File: src/rtl/init_sequencer.sv
// Power-up sequencer for the text-mode video path: holds the video pipeline in
// reset, fills the character RAM with FILL_CHAR, then passes the write port to the user.
module init_sequencer #(
  parameter int                HOLD_CYCLES = 16,
  parameter int                ADDR_W      = 11,
  parameter int                DEPTH       = 1200,
  parameter int                DATA_W      = 8,
  parameter logic [DATA_W-1:0] FILL_CHAR   = 8'h20
) (
  input  logic              clk,
  input  logic              rst,
  input  logic              clear_req,
  input  logic              usr_we,
  input  logic [ADDR_W-1:0] usr_addr,
  input  logic [DATA_W-1:0] usr_data,
  output logic              usr_ready,
  output logic              ram_we,
  output logic [ADDR_W-1:0] ram_addr,
  output logic [DATA_W-1:0] ram_data,
  output logic              sub_rst,
  output logic              blank,
  output logic              done
);

  localparam int HOLD_W = $clog2(HOLD_CYCLES + 1);

  localparam logic [HOLD_W-1:0] HOLD_LAST = HOLD_W'(HOLD_CYCLES - 1);
  localparam logic [ADDR_W-1:0] ADDR_LAST = ADDR_W'(DEPTH - 1);

  typedef enum logic [1:0] {
    ST_HOLD  = 2'd0,
    ST_CLEAR = 2'd1,
    ST_RUN   = 2'd2
  } state_t;

  state_t              state,    state_next;
  logic [HOLD_W-1:0]   hold_cnt, hold_cnt_next;
  logic [ADDR_W-1:0]   clr_addr, clr_addr_next;
  logic                ram_we_next;
  logic [ADDR_W-1:0]   ram_addr_next;
  logic [DATA_W-1:0]   ram_data_next;
  logic                done_next;

  // Status outputs decode straight from the state so they track it with no lag.
  assign usr_ready = (state == ST_RUN);
  assign sub_rst   = (state == ST_HOLD);
  assign blank     = (state != ST_RUN);

  // NOTE: every output of this block gets a default before the case, so no
  // path leaves a variable unassigned and no latch is inferred.
  always_comb begin
    state_next    = state;
    hold_cnt_next = hold_cnt;
    clr_addr_next = clr_addr;
    ram_we_next   = 1'b0;
    ram_addr_next = ram_addr;
    ram_data_next = ram_data;
    done_next     = done;

    case (state)
      ST_HOLD: begin
        if (hold_cnt == HOLD_LAST) begin
          state_next    = ST_CLEAR;
          hold_cnt_next = '0;
          clr_addr_next = '0;
        end else begin
          hold_cnt_next = hold_cnt + 1'b1;
        end
      end

      ST_CLEAR: begin
        // User writes and clear requests are dropped here, not queued.
        ram_we_next   = 1'b1;
        ram_addr_next = clr_addr;
        ram_data_next = FILL_CHAR;
        if (clr_addr == ADDR_LAST) begin
          state_next    = ST_RUN;
          done_next     = 1'b1;
          clr_addr_next = '0;
        end else begin
          clr_addr_next = clr_addr + 1'b1;
        end
      end

      ST_RUN: begin
        ram_we_next   = usr_we;
        ram_addr_next = usr_addr;
        ram_data_next = usr_data;
        // The user write still lands this cycle; the clear then overwrites it.
        if (clear_req) begin
          state_next    = ST_CLEAR;
          clr_addr_next = '0;
        end
      end

      default: begin
        state_next = ST_HOLD;
      end
    endcase
  end

  // NOTE: sequential state uses non-blocking assignments so every register
  // samples the pre-edge values regardless of statement order.
  always_ff @(posedge clk or posedge rst) begin
    if (rst) begin
      state    <= ST_HOLD;
      hold_cnt <= '0;
      clr_addr <= '0;
      ram_we   <= 1'b0;
      ram_addr <= '0;
      ram_data <= '0;
      done     <= 1'b0;
    end else begin
      state    <= state_next;
      hold_cnt <= hold_cnt_next;
      clr_addr <= clr_addr_next;
      ram_we   <= ram_we_next;
      ram_addr <= ram_addr_next;
      ram_data <= ram_data_next;
      done     <= done_next;
    end
  end

endmodule

File: config.mk
export PLATFORM = ihp-sg13g2
export DESIGN_NAME = init_sequencer
export DESIGN_NICKNAME = d
export VERILOG_FILES = /design/src/rtl/init_sequencer.sv
export SDC_FILE = /design/constraint.sdc
export NUM_CORES = 1
export LEC_CHECK = 0
export BUFFER_PORTS_ARGS = -buffer_cell sg13g2_buf_4
export CAP_MARGIN = 5
export CORE_MARGIN = 20
export CORE_UTILIZATION = 59
export CTS_CLUSTER_DIAMETER = 50
export DETAILED_ROUTE_END_ITERATION = 8
export PLACE_DENSITY = 0.95
export SLEW_MARGIN = 20
export SYNTH_ARGS = -nofsm -noshare
export SYNTH_HDL_FRONTEND = slang
export SYNTH_SLANG_ARGS = --single-unit
export TNS_END_PERCENT = 100
File: constraint.sdc
create_clock -name clk -period 2.1 [get_ports clk]
set_input_delay 0.42 -clock clk [delete_from_list [all_inputs] [get_ports clk]]
set_output_delay 0.42 -clock clk [all_outputs]
set_load 0.05 [all_outputs]
Word-level counts from Yosys, hierarchy flattened
Index checks and enable logic that the tools add are counted.
Storage, ports and cells
  input port bits: 23
  bits in registers: 39
  output and inout port bits: 24
  word-level logic and storage cells: 35
Cells by class
  muxes and demuxes: 12
  add/sub/neg operators: 2
  reductions and logical operators: 6
  eq/ne operators: 8
Operators with widths (number)
  two-way mux 11 bit: 3
  one-hot mux 11 bit (3 select lines): 1
  one-hot mux 11 bit (2 select lines): 1
  one-hot mux 8 bit (2 select lines): 1
  adder 11 x 1 -> 11 bit (second input constant): 1
  equality test 11 bit (second input constant): 1
  two-way mux 2 bit: 3
  != test 2 bit (second input constant): 3
  one-hot mux 2 bit (3 select lines): 1
  AND reduction 3 bit: 2
  adder 5 x 1 -> 5 bit (second input constant): 1
  equality test 5 x 4 -> 1 bit (second input constant): 1
  two-way mux 5 bit: 1
  nonzero test 3 bit: 1
  equality test 2 x 1 -> 1 bit (second input constant): 1
  equality test 2 bit (second input constant): 1
  logical NOT 2 bit: 1
  != test 2 x 1 -> 1 bit (second input constant): 1
  one-hot mux 1 bit (2 select lines): 1
  AND reduction 2 bit: 1
  nonzero test 2 bit: 1

Longest topological paths before layout
Gate-level depths: netlist (run 1).
  word-level depth: 3
  gate-level depth with buffers: 8
  mapped depth without buffers: 6

Worst setup path after synthesis (run 1)
Ideal clock, no wire load.
  path kind: reg-to-reg
  start: register state[0]
  end: register clr_addr[10]
  data arrival time: 1.104 ns
  clock period less this slack: 1.224 ns
  path slack: 0.876 ns
  required time: 1.980 ns
  setup time: 0.120 ns
  stages on the path, launching flop included: 9
  cell sequence: dfrbpq_1 buf_8 nand2b_2 inv_4 a221oi_1 buf_4 nor4_2 xnor2_1 nor2_1
Between the ends
  cells in the longest elaborated chain, start to end: 3
  elaborated cells on any way between the ends: 8
  those cells by class: eq/ne: 4; mux: 1; reduce/logical: 3
Ends and longest elaborated chain
  start: declaration: line 36  | state_t state, state_next;
  start signal: assignment: line 114  | state <= state_next;
  equality test 2 bit (*)
  named net usr_ready: line 16  | output logic usr_ready,
  != test 2 bit (no source line) / nonzero test 3 bit (equally long branches)
  AND reduction 3 bit (no source line)
  end signal: assignment: line 116  | clr_addr <= clr_addr_next;
  end: declaration: line 38  | logic [ADDR_W-1:0] clr_addr, clr_addr_next;
The timed path passes the listed nets; every way through them passes the cells marked *.
A chain may end at the register's enable or synchronous reset.

Final worst setup path (run 1)
  start: register state[0]
  end: register ram_addr[3]
Between the ends
  cells in the longest elaborated chain, start to end: 2
  elaborated cells on any way between the ends: 4
  those cells by class: eq/ne: 2; mux: 1; reduce/logical: 1
Ends and longest elaborated chain
  equality test 2 bit / equality test 2 x 1 -> 1 bit (equally long branches): line 60  | case (state)
  one-hot mux 11 bit (2 select lines) / nonzero test 2 bit (equally long branches)
  end signal: assignment: line 118  | ram_addr <= ram_addr_next;
  end: declaration: line 18  | output logic [ADDR_W-1:0] ram_addr,
Several ways; a longest one is shown, not always the timed one.

==> results of run 1 <==
==> registers in the layout, indices dropped and copies added, names as in the netlist <==
name      flops
clr_addr     11
ram_addr     11
ram_data      8
hold_cnt      5
state         2
done          1
ram_we        1
==> kinds of logic (layout without fill, tap and decap cells) <==
logic type                count (synthesis)  after routing  synth area share [%]
buffers and inverters                    25             90                  5.22
AOI/OAI and AO/OA                        37             37                  9.98
muxes                                    17             17                  8.58
and+or+nand+nor                          73             73                  18.6
DFF                                      39             39                  52.8
xor gates and xnor gates                 12             12                  4.82
==> power groups by stage <==
stage          Clock (W)  Combinational (W)  Sequential [W]
2_1_floorplan          0         0.00000729        0.000993
3_3_place_gp           0          0.0000344        0.000992
3_5_place_dp           0          0.0000356        0.000992
4_1_cts         0.000328          0.0000357        0.000981
5_1_grt         0.000353          0.0000375        0.000980
6_report        0.000315          0.0000351        0.000982
==> metrics by stage <==
stage / std cells / hold WS, ps / cell area, µm² / setup WS, ps / total power [W]
after floorplan: 203 / 246 / 3620 / 793 / 0.00100
final: 268 / 276 / 4460 / 617 / 0.00133
after detailed placement: 258 / 264 / 4320 / 646 / 0.00103
after CTS: 268 / 276 / 4460 / 630 / 0.00134
after global placement: 258 / 260 / 4320 / 733 / 0.00103
after global routing: 268 / 304 / 4460 / 511 / 0.00137
==> cells in the mapped netlist, types with 3 or more instances <==
cell,count
nor2b_1,3
a21oi_1,12
nor2_1,24
nor3_1,5
mux2_1,16
o21ai_1,14
dfrbpq_1,39
xnor2_1,9
xor2_1,3
a22oi_1,9
nand2b_1,17
buf_1,7
nand2_1,6
nand3_1,4
nor4_2,3
inv_1,13
==> critical path, stage by stage (launching register included) <==
cell and delay, ps:
dfrbpq_1 230, buf_1 210, buf_1 230, buf_1 190, buf_1 200, mux2_1 200, nor2_1 60, a21oi_1 40
==> area by class of cell <==
class                   count  area, µm²  share of cell area [%]
clock buffers               9        131                    2.93
clock inverters             1       5.44                   0.122
inverters                  14       81.6                    1.83
flip-flops and latches     39       1910                    42.9
multi-input cells         139       1520                    34.0
repair buffers             66        813                    18.2
==> layer usage <==
metal,vias to the layer above,routed length [µm]
Metal2,724,3630
Metal5,-,0
Metal1,850,-
Metal4,0,94
Metal3,19,2890
==> worst max-delay path by stage <==
stage,start,to,slack [ps],cells past startpoint
CTS,state[0]$_DFFE_PP0P_,ram_addr[3]$_DFFE_PP0P_,630,7
floorplan,rst,clr_addr[0]$_DFFE_PP0P_,790,1
global placement,state[0]$_DFFE_PP0P_,ram_addr[7]$_DFFE_PP0P_,730,7
detailed placement,state[0]$_DFFE_PP0P_,ram_addr[7]$_DFFE_PP0P_,650,7
global route,state[0]$_DFFE_PP0P_,ram_addr[3]$_DFFE_PP0P_,510,7
finish,state[0]$_DFFE_PP0P_,ram_addr[3]$_DFFE_PP0P_,620,7
==> layout by cell type (no fill, tap or decap), types with 2 or more instances in the layout <==
| cell type | n |
|---|---|
| a21oi_1 | 12 |
| a22oi_1 | 9 |
| buf_1 | 20 |
| buf_4 | 55 |
| dfrbpq_1 | 39 |
| inv_1 | 14 |
| mux2_1 | 16 |
| nand2_1 | 6 |
| nand2b_1 | 17 |
| nand3_1 | 4 |
| nand4_1 | 2 |
| nor2_1 | 24 |
| nor2b_1 | 3 |
| nor3_1 | 5 |
| nor4_1 | 2 |
| nor4_2 | 3 |
| o21ai_1 | 14 |
| or2_1 | 2 |
| xnor2_1 | 9 |
| xor2_1 | 3 |
==> flow_summary_export.csv, run 1 <==
group,metric,value,unit
run_status,outcome,"completed",
pwr,static-leakage-power,122,nW
min_path,min_path_type,"reg -> reg",
setup_path,setup.worst_path.class,"reg -> reg",
global_routing,grt.busiest_layer,"Metal2",
clock_network,htreeDepth,3,
detailed_routing,dr.first_iter.drc_count,64,
clock_network,tritoncts_num_sinks,39,
floorplan,number_of_tap_instances,0,
pwr,ir_worst_vdd,3410,µV
sta,timing.final.max_slew_violations,0,
detailed_routing,num_vias,1593,
synthesis,postSynthAreaPerCell,17.8,µm²
pwr,power.switching_fraction,12.8,%
min_path,hold_path_startpoint,"hold_cnt[4]$_DFFE_PP0P_",
sta,timing.setup.tns,0,ps
global_routing,metal4_usage,0,%
sta,post-route-period-util,70.6,%
sta,rsz_0062_raised_after_global_routing,"false",
clock_network,clk-insertion-delay-late,220,ps
sta,tightest_slew_margin_relative_to_the_limit,89.1,%
floorplan,io_pins,47,
global_routing,grt_pass1_wl,10500,µm
floorplan,initial_core_util,61.5,%
clock_network,numCtsBuffers,9,
setup_path,reg2reg_from,"state[0]$_DFFE_PP0P_",
place,placement.io_buffers,46,
pwr,clockPowerShare,23.6,%
detailed_routing,wirelength,6620,µm
clock_network,cts.repair.resized,0,
pwr,power_frac_seq,73.7,%
synthesis,synth_cells,203,
min_path,hold-path-cell-count,2,
global_routing,number_of_antenna_violations_at_the_first_check_in_global_routing,0,
cells_and_area,drive_above_1_share,22.8,%
setup_path,timing.critical_path.to_type,"register",
floorplan,fp.dieArea,14000,µm²
floorplan,vertical_die_dimension,118,µm
global_routing,overflow,0,
pwr,power_per_cell_area,299,nW/µm²
synthesis,synth_area,3620,µm²
clock_network,cts.reportedPaths.clkPinSlew,40,ps
flow_run,cap_viol_max_count,0,
sta,finalCriticalPeriod,1480,ps
setup_path,r2r_end,"ram_addr[3]$_DFFE_PP0P_",
clock_network,cts.hold.buffers_added,0,
floorplan,fp.coreArea,5880,µm²
global_routing,grtUsagemetal2,17.9,%
cells_and_area,diodes,0,
sta,timing_worst_slew_pin_value,273,ps
synthesis,synth_top_cells_by_area,"dfrbpq_1, mux2_1, nor2_1",
pwr,total_switching_power,0.000170,W
sta,total_count_of_hold_check_failures_in_the_final_report,0,
detailed_routing,post_drt_wl_per_cell,24.7,µm
synthesis,yosysWarnings,1,
pwr,pwr-share-comb,2.6,%
clock_network,postCtsSetupRepairBufs,0,
synthesis,synth.lib_cells_used.distinct,31,
synthesis,synth.yosys.seq_area_share,52.8,%
synthesis,mappedNetlistNets,226,
clock_network,cts_root_buffer,"buf_4",
detailed_routing,drt_pass_1_iters,4,
setup_path,worstRegToRegCells,7,
sta,setup-violations-final,0,
cells_and_area,layout.nets,292,
global_routing,largest_net_degree_at_the_start_of_global_routing,9,
cells_and_area,fill_cells,253,
synthesis,yosys_register_bits,39,
global_routing,via_count_of_the_first_global_routing_pass,1590,
place,place.detailed.hpwl,5300,µm
synthesis,yosys.area.top_type_share,52.8,%
detailed_routing,remaining_drc_errors,0,
clock_network,clk_path_buf_depth,2,
setup_path,worst_ep_required_time,2200,ps
sta,fanout_violations,0,
setup_path,crit_path_max_fanout,8,
cells_and_area,layout_overhead_on_the_synthesized_area,23.3,%
clock_network,cts_tree,"built",
sta,clock-skew-final,5.59,ps
place,gp_routability_congestion,0.510,
floorplan,core.rowCount,20,
cells_and_area,final_util,75.8,%
synthesis,synth_top_area_cell,"dfrbpq_1",
global_routing,use_metal3,10.8,%
detailed_routing,via_per_inst,5.94,
setup_path,cp-start-kind,"register",
setup_path,timing.critical_path.arrival,1580,ps
detailed_routing,ant_nets,0,
sta,clock.fmax,0.674,GHz
floorplan,die_w,118,µm
synthesis,postSynth.topFlopCell,"dfrbpq_1",
global_routing,grt.total_usage,6.94,%
pwr,internal_portion_of_total_power,0.00116,W
min_path,whs_endpoint,"hold_cnt[4]$_DFFE_PP0P_",
setup_path,regToRegSetupSlack,620,ps
No activity file was read; power rests on OpenSTA's default activity.
==> run 2: changes to the inputs <==
Settings changed: CORE_UTILIZATION 59 to 49, PLACE_DENSITY 0.95 to 0.89.
Clock period 2.1 ns to 1.32 ns, I/O delays scaled along.
==> run 2 against run 1 <==
Against the previous run:
- die area is 13% higher
- via count is 0.69% lower
- combinational power is 61% higher
- non-clock buffer count is 7 higher
- core utilization is 12 points lower
- routed wire length is 4.2% lower
- power is 59% higher
==> flow_summary_export.csv, run 2 (synthesized netlist as in run 1, its figures left out) <==
group,metric,value,unit
clock_network,cts.repair.resized,0,
place,placement.io_buffers,46,
cells_and_area,reg_top3,"clr_addr (11), ram_addr (11), ram_data (8)",
setup_path,worstRegToRegCells,6,
detailed_routing,remaining_drc_errors,0,
sta,timing.final.max_slew_violations,0,
clock_network,postCtsSetupRepairBufs,0,
setup_path,cp-start-kind,"register",
setup_path,regToRegSetupSlack,140,ps
sta,tightest_slew_margin_relative_to_the_limit,89.2,%
setup_path,critical-path-max-stage-delay,220,ps
global_routing,largest_net_degree_at_the_start_of_global_routing,9,
cells_and_area,final_common_cell,"buf_4",
setup_path,timing.critical_path.to,"ram_addr[8]$_DFFE_PP0P_",
setup_path,timing.critical_path.to_type,"register",
cells_and_area,layout_overhead_on_the_synthesized_area,24.9,%
clock_network,clk_path_buf_depth,2,
cells_and_area,drive_above_1_share,23.3,%
setup_path,setup.worst_path.class,"reg -> reg",
clock_network,cts_tree,"built",
cells_and_area,diodes,0,
sta,timing.setup.tns,0,ps
global_routing,number_of_antenna_violations_at_the_first_check_in_global_routing,0,
detailed_routing,via_per_inst,5.75,
cells_and_area,layout.nets,299,
sta,fanout_violations,0,
pwr,static-leakage-power,194,nW
setup_path,worst_ep_required_time,1420,ps
floorplan,vertical_die_dimension,126,µm
detailed_routing,num_vias,1582,
clock_network,cts.hold.buffers_added,0,
setup_path,timing.critical_path.arrival,1280,ps
pwr,power_per_cell_area,468,nW/µm²
pwr,report.power.total,0.00212,W
clock_network,cts_root_buffer,"buf_4",
floorplan,die_w,126,µm
floorplan,fp.coreArea,7110,µm²
setup_path,reg2reg_from,"state[0]$_DFFE_PP0P_",
setup_path,slowest_stage,"dfrbpq_1",
floorplan,initial_core_util,50.9,%
detailed_routing,wirelength,6340,µm
clock_network,clk-insertion-delay-late,220,ps
sta,total_count_of_hold_check_failures_in_the_final_report,0,
clock_network,cts.reportedPaths.clkPinSlew,40,ps
floorplan,core.rowCount,22,
place,gp_routability_congestion,0.511,
sta,clock-skew-final,4.55,ps
setup_path,crit_path_max_fanout,8,
run_status,outcome,"completed",
sta,whs,201,ps
cells_and_area,fill_cells,354,
sta,setup-violations-final,0,
sta,clock.fmax,0.849,GHz
global_routing,via_count_of_the_first_global_routing_pass,1678,
floorplan,io_pins,47,
detailed_routing,ant_nets,0,
global_routing,grt.total_usage,5.92,%
flow_run,cap_viol_max_count,0,
min_path,hold_path_startpoint,"clear_req",
sta,timing_worst_slew_pin_value,270,ps
setup_path,crit_path_frequent_cell,"buf_1",
setup_path,critical_path.cell_chain,"buf_1, buf_1, buf_1, mux2_1, nor2_1, a21oi_1",
detailed_routing,drt_pass_1_iters,4,
detailed_routing,post_drt_wl_per_cell,23.1,µm
setup_path,r2r_end,"ram_addr[8]$_DFFE_PP0P_",
sta,post-route-period-util,89.3,%
setup_path,cp-startpoint,"state[0]$_DFFE_PP0P_",
sta,rsz_0062_raised_after_global_routing,"false",
clock_network,numCtsBuffers,9,
clock_network,htreeDepth,3,
detailed_routing,dr.first_iter.drc_count,61,
pwr,ir_worst_vdd,2720,µV
global_routing,grt_pass1_wl,10300,µm
floorplan,number_of_tap_instances,0,
sta,finalCriticalPeriod,1180,ps
min_path,min_path_type,"in -> reg",
floorplan,fp.dieArea,15900,µm²
clock_network,tritoncts_num_sinks,39,
cells_and_area,final_util,63.6,%
cells_and_area,final_cell_mix,"buf_4, dfrbpq_1, buf_1",
place,place.detailed.hpwl,5230,µm
global_routing,overflow,0,
## run 2: worst min-delay path by stage
stage	to	slack [ps]	cells past startpoint
after floorplan	hold_cnt[4]$_DFFE_PP0P_	250	2
after global placement	hold_cnt[4]$_DFFE_PP0P_	260	2
after detailed placement	hold_cnt[4]$_DFFE_PP0P_	260	2
after CTS	state[1]$_DFFE_PP0P_	190	2
after global routing	state[1]$_DFFE_PP0P_	180	2
final	state[1]$_DFFE_PP0P_	200	2
## run 2: layout make-up
cell class                      count  area [µm²]  area share, %
Inverter                           14        81.6           1.81
Clock inverter                      1        5.44          0.121
Timing Repair Buffer               73         867           19.2
Multi-Input combinational cell    139        1520           33.7
Sequential cell                    39        1910           42.3
Clock buffer                        9         131           2.89
## run 2: power breakdown
part | total, W | switching [W] | internal, W
combinational | 0.0000565 | 0.0000219 | 0.0000346
sequential | 0.00156 | 0 | 0.00156
clock | 0.000497 | 0.000245 | 0.000251
## run 2: through the flow
stage	cells	setup WS [ps]	area (µm²)
after floorplan	203	96.1	3620
after global placement	265	207	4380
after detailed placement	265	152	4380
after CTS	275	105	4510
after global routing	275	14.5	4520
final	275	142	4520
## run 2: metal layers
| metal | wire (µm) | track usage (%) | share of wire, % | vias up |
|---|---|---|---|---|
| Metal2 | 3210 | 14.5 | 51 | 688 |
| Metal5 | 0 | 0 | 0 | - |
| Metal1 | - | - | - | 874 |
| Metal3 | 3010 | 9.78 | 47 | 20 |
| Metal4 | 118 | 0 | 1.9 | 0 |
## run 2: critical path, delay by kind of cell (launching register included)
family | cells | cell delay [ps]
buffers and inverters | 3 | 550
flip-flops | 1 | 220
AND/OR/NAND/NOR | 1 | 60
multiplexers | 1 | 200
AO/OA/AOI/OAI | 1 | 40
==> run 3: changes to the inputs <==
Settings changed: CELL_PAD_IN_SITES_DETAIL_PLACEMENT from default to 1, CELL_PAD_IN_SITES_GLOBAL_PLACEMENT from default to 1, CORE_UTILIZATION 49 to 39.
==> run 3 against run 2 <==
Against the previous run:
- register-to-register slack hardly changed
- clock skew down 1.7 ps
- die area grew 17%
==> flow_summary_export.csv, run 3 (synthesized netlist as in run 1, its figures left out) <==
group,metric,value,unit
cells_and_area,diodes,0,
cells_and_area,layout_overhead_on_the_synthesized_area,24.7,%
detailed_routing,dr.first_iter.drc_count,71,
global_routing,grt_pass1_wl,11800,µm
setup_path,crit_path_max_fanout,6,
run_status,outcome,"completed",
detailed_routing,num_vias,1593,
sta,finalCriticalPeriod,1230,ps
detailed_routing,via_per_inst,5.84,
floorplan,vertical_die_dimension,136,µm
sta,clock-skew-final,2.87,ps
clock_network,cts_tree,"built",
sta,fanout_violations,0,
detailed_routing,post_drt_wl_per_cell,27.5,µm
cells_and_area,final_cell_mix,"buf_4, dfrbpq_1, nor2_1",
setup_path,setup.worst_path.class,"reg -> out",
clock_network,cts.hold.buffers_added,0,
cells_and_area,layout.nets,297,
place,placement.io_buffers,46,
setup_path,worst_ep_required_time,1060,ps
place,place.detailed.hpwl,6040,µm
clock_network,numCtsBuffers,9,
detailed_routing,wirelength,7500,µm
global_routing,largest_net_degree_at_the_start_of_global_routing,9,
floorplan,initial_core_util,41.5,%
floorplan,fp.coreArea,8710,µm²
cells_and_area,final_common_cell,"buf_4",
place,placed_cells,262,
cells_and_area,reg_top3,"clr_addr (11), ram_addr (11), ram_data (8)",
setup_path,timing.critical_path.arrival,960,ps
detailed_routing,drt_pass_1_iters,4,
floorplan,io_pins,47,
clock_network,clk_path_buf_depth,2,
pwr,power_per_cell_area,474,nW/µm²
cells_and_area,drive_above_1_share,23.8,%
sta,post-route-period-util,92.9,%
sta,setup-violations-final,0,
detailed_routing,metal2Wirelength,4170,µm
floorplan,fp.dieArea,18600,µm²
global_routing,number_of_antenna_violations_at_the_first_check_in_global_routing,0,
detailed_routing,ant_nets,0,
setup_path,cp-start-kind,"register",
setup_path,cp-startpoint,"state[1]$_DFFE_PP0P_",
setup_path,critical_path.cell_chain,"buf_2, nor2_2, buf_1, buf_4",
floorplan,number_of_tap_instances,0,
setup_path,reg2reg_from,"state[1]$_DFFE_PP0P_",
sta,timing.setup.tns,0,ps
sta,clock.fmax,0.815,GHz
min_path,min_path_type,"in -> reg",
pwr,ir_worst_vdd,8170,µV
sta,timing.final.max_slew_violations,0,
setup_path,critical-path-max-stage-delay,240,ps
clock_network,htreeDepth,3,
detailed_routing,route.metal3.wl,3240,µm
global_routing,overflow,0,
cells_and_area,stdcell_count,273,
clock_network,cts_root_buffer,"buf_4",
pwr,static-leakage-power,265,nW
detailed_routing,remaining_drc_errors,0,
detailed_routing,metal4_wirelength,89,µm
sta,rsz_0062_raised_after_global_routing,"false",
flow_run,cap_viol_max_count,0,
cells_and_area,final_util,51.8,%
clock_network,clk-insertion-delay-late,230,ps
setup_path,slowest_stage,"dfrbpq_1",
setup_path,timing.critical_path.to_type,"primary output",
cells_and_area,fill_cells,584,
pwr,report.power.total,0.00214,W
sta,total_count_of_hold_check_failures_in_the_final_report,0,
sta,timing_worst_slew_pin_value,291,ps
sta,tightest_slew_margin_relative_to_the_limit,88.4,%
floorplan,core.rowCount,24,
sta,whs,206,ps
clock_network,cts.reportedPaths.clkPinSlew,40,ps
clock_network,tritoncts_num_sinks,39,
floorplan,die_w,136,µm
place,gp_routability_congestion,0.506,
global_routing,via_count_of_the_first_global_routing_pass,1739,
min_path,hold_path_startpoint,"clear_req",
global_routing,grt.total_usage,5.88,%
==> run 3: where the power goes <==
group          total (W)  internal, W  switching, W
Combinational  0.0000561    0.0000335     0.0000225
Sequential       0.00156      0.00156             0
Clock           0.000519     0.000252      0.000267
Total            0.00214      0.00185      0.000290
==> run 3: area by class of cell <==
type                            instances  area (µm²)  share of cell area (%)
Sequential cell                        39        1910                    42.4
Multi-Input combinational cell        139        1520                    33.7
Timing Repair Buffer                   71         860                    19.1
Clock buffer                            9         131                    2.90
Inverter                               14        81.6                    1.81
Clock inverter                          1        5.44                   0.121
==> run 3: timing repair <==
item                       in CTS  in global routing
pin swaps                       0                  1
gates cloned                    0                  0
setup buffers                   0                  1
setup endpoints to repair       1                  9
gates resized for setup         1                  3
==> run 3: worst paths after layout <==
path,depth (start not counted),slack (ps),to
worst min register to register,2,280,hold_cnt[4]$_DFFE_PP0P_
max in group asynchronous,3,650,clr_addr[10]$_DFFE_PP0P_
min in group asynchronous,2,350,state[0]$_DFFE_PP0P_
worst max register to register,7,130,clr_addr[4]$_DFFE_PP0P_
worst min-delay path,2,210,state[1]$_DFFE_PP0P_
worst max-delay path,4,90,sub_rst
==> run 3: critical path: cells and delay by family (launching register included) <==
| family | cells | cell delay, ps |
|---|---|---|
| buffers and inverters | 3 | 380 |
| flip-flops | 1 | 240 |
| AND/OR/NAND/NOR | 1 | 110 |
==> run 3: metal layers <==
metal	up-vias	GRT usage (%)	share of wire [%]
Metal3	15	9.06	43
Metal2	714	15.2	56
Metal5	-	0	0
Metal1	864	-	-
Metal4	0	0	1.2
==> run 3: through the flow <==
step / area (µm²) / worst slack (ps)
5_1_grt: 4510 / 6.73
2_1_floorplan: 3620 / 96.1
6_report: 4510 / 93.4
3_5_place_dp: 4350 / 95.2
3_3_place_gp: 4350 / 118
4_1_cts: 4490 / 47.8
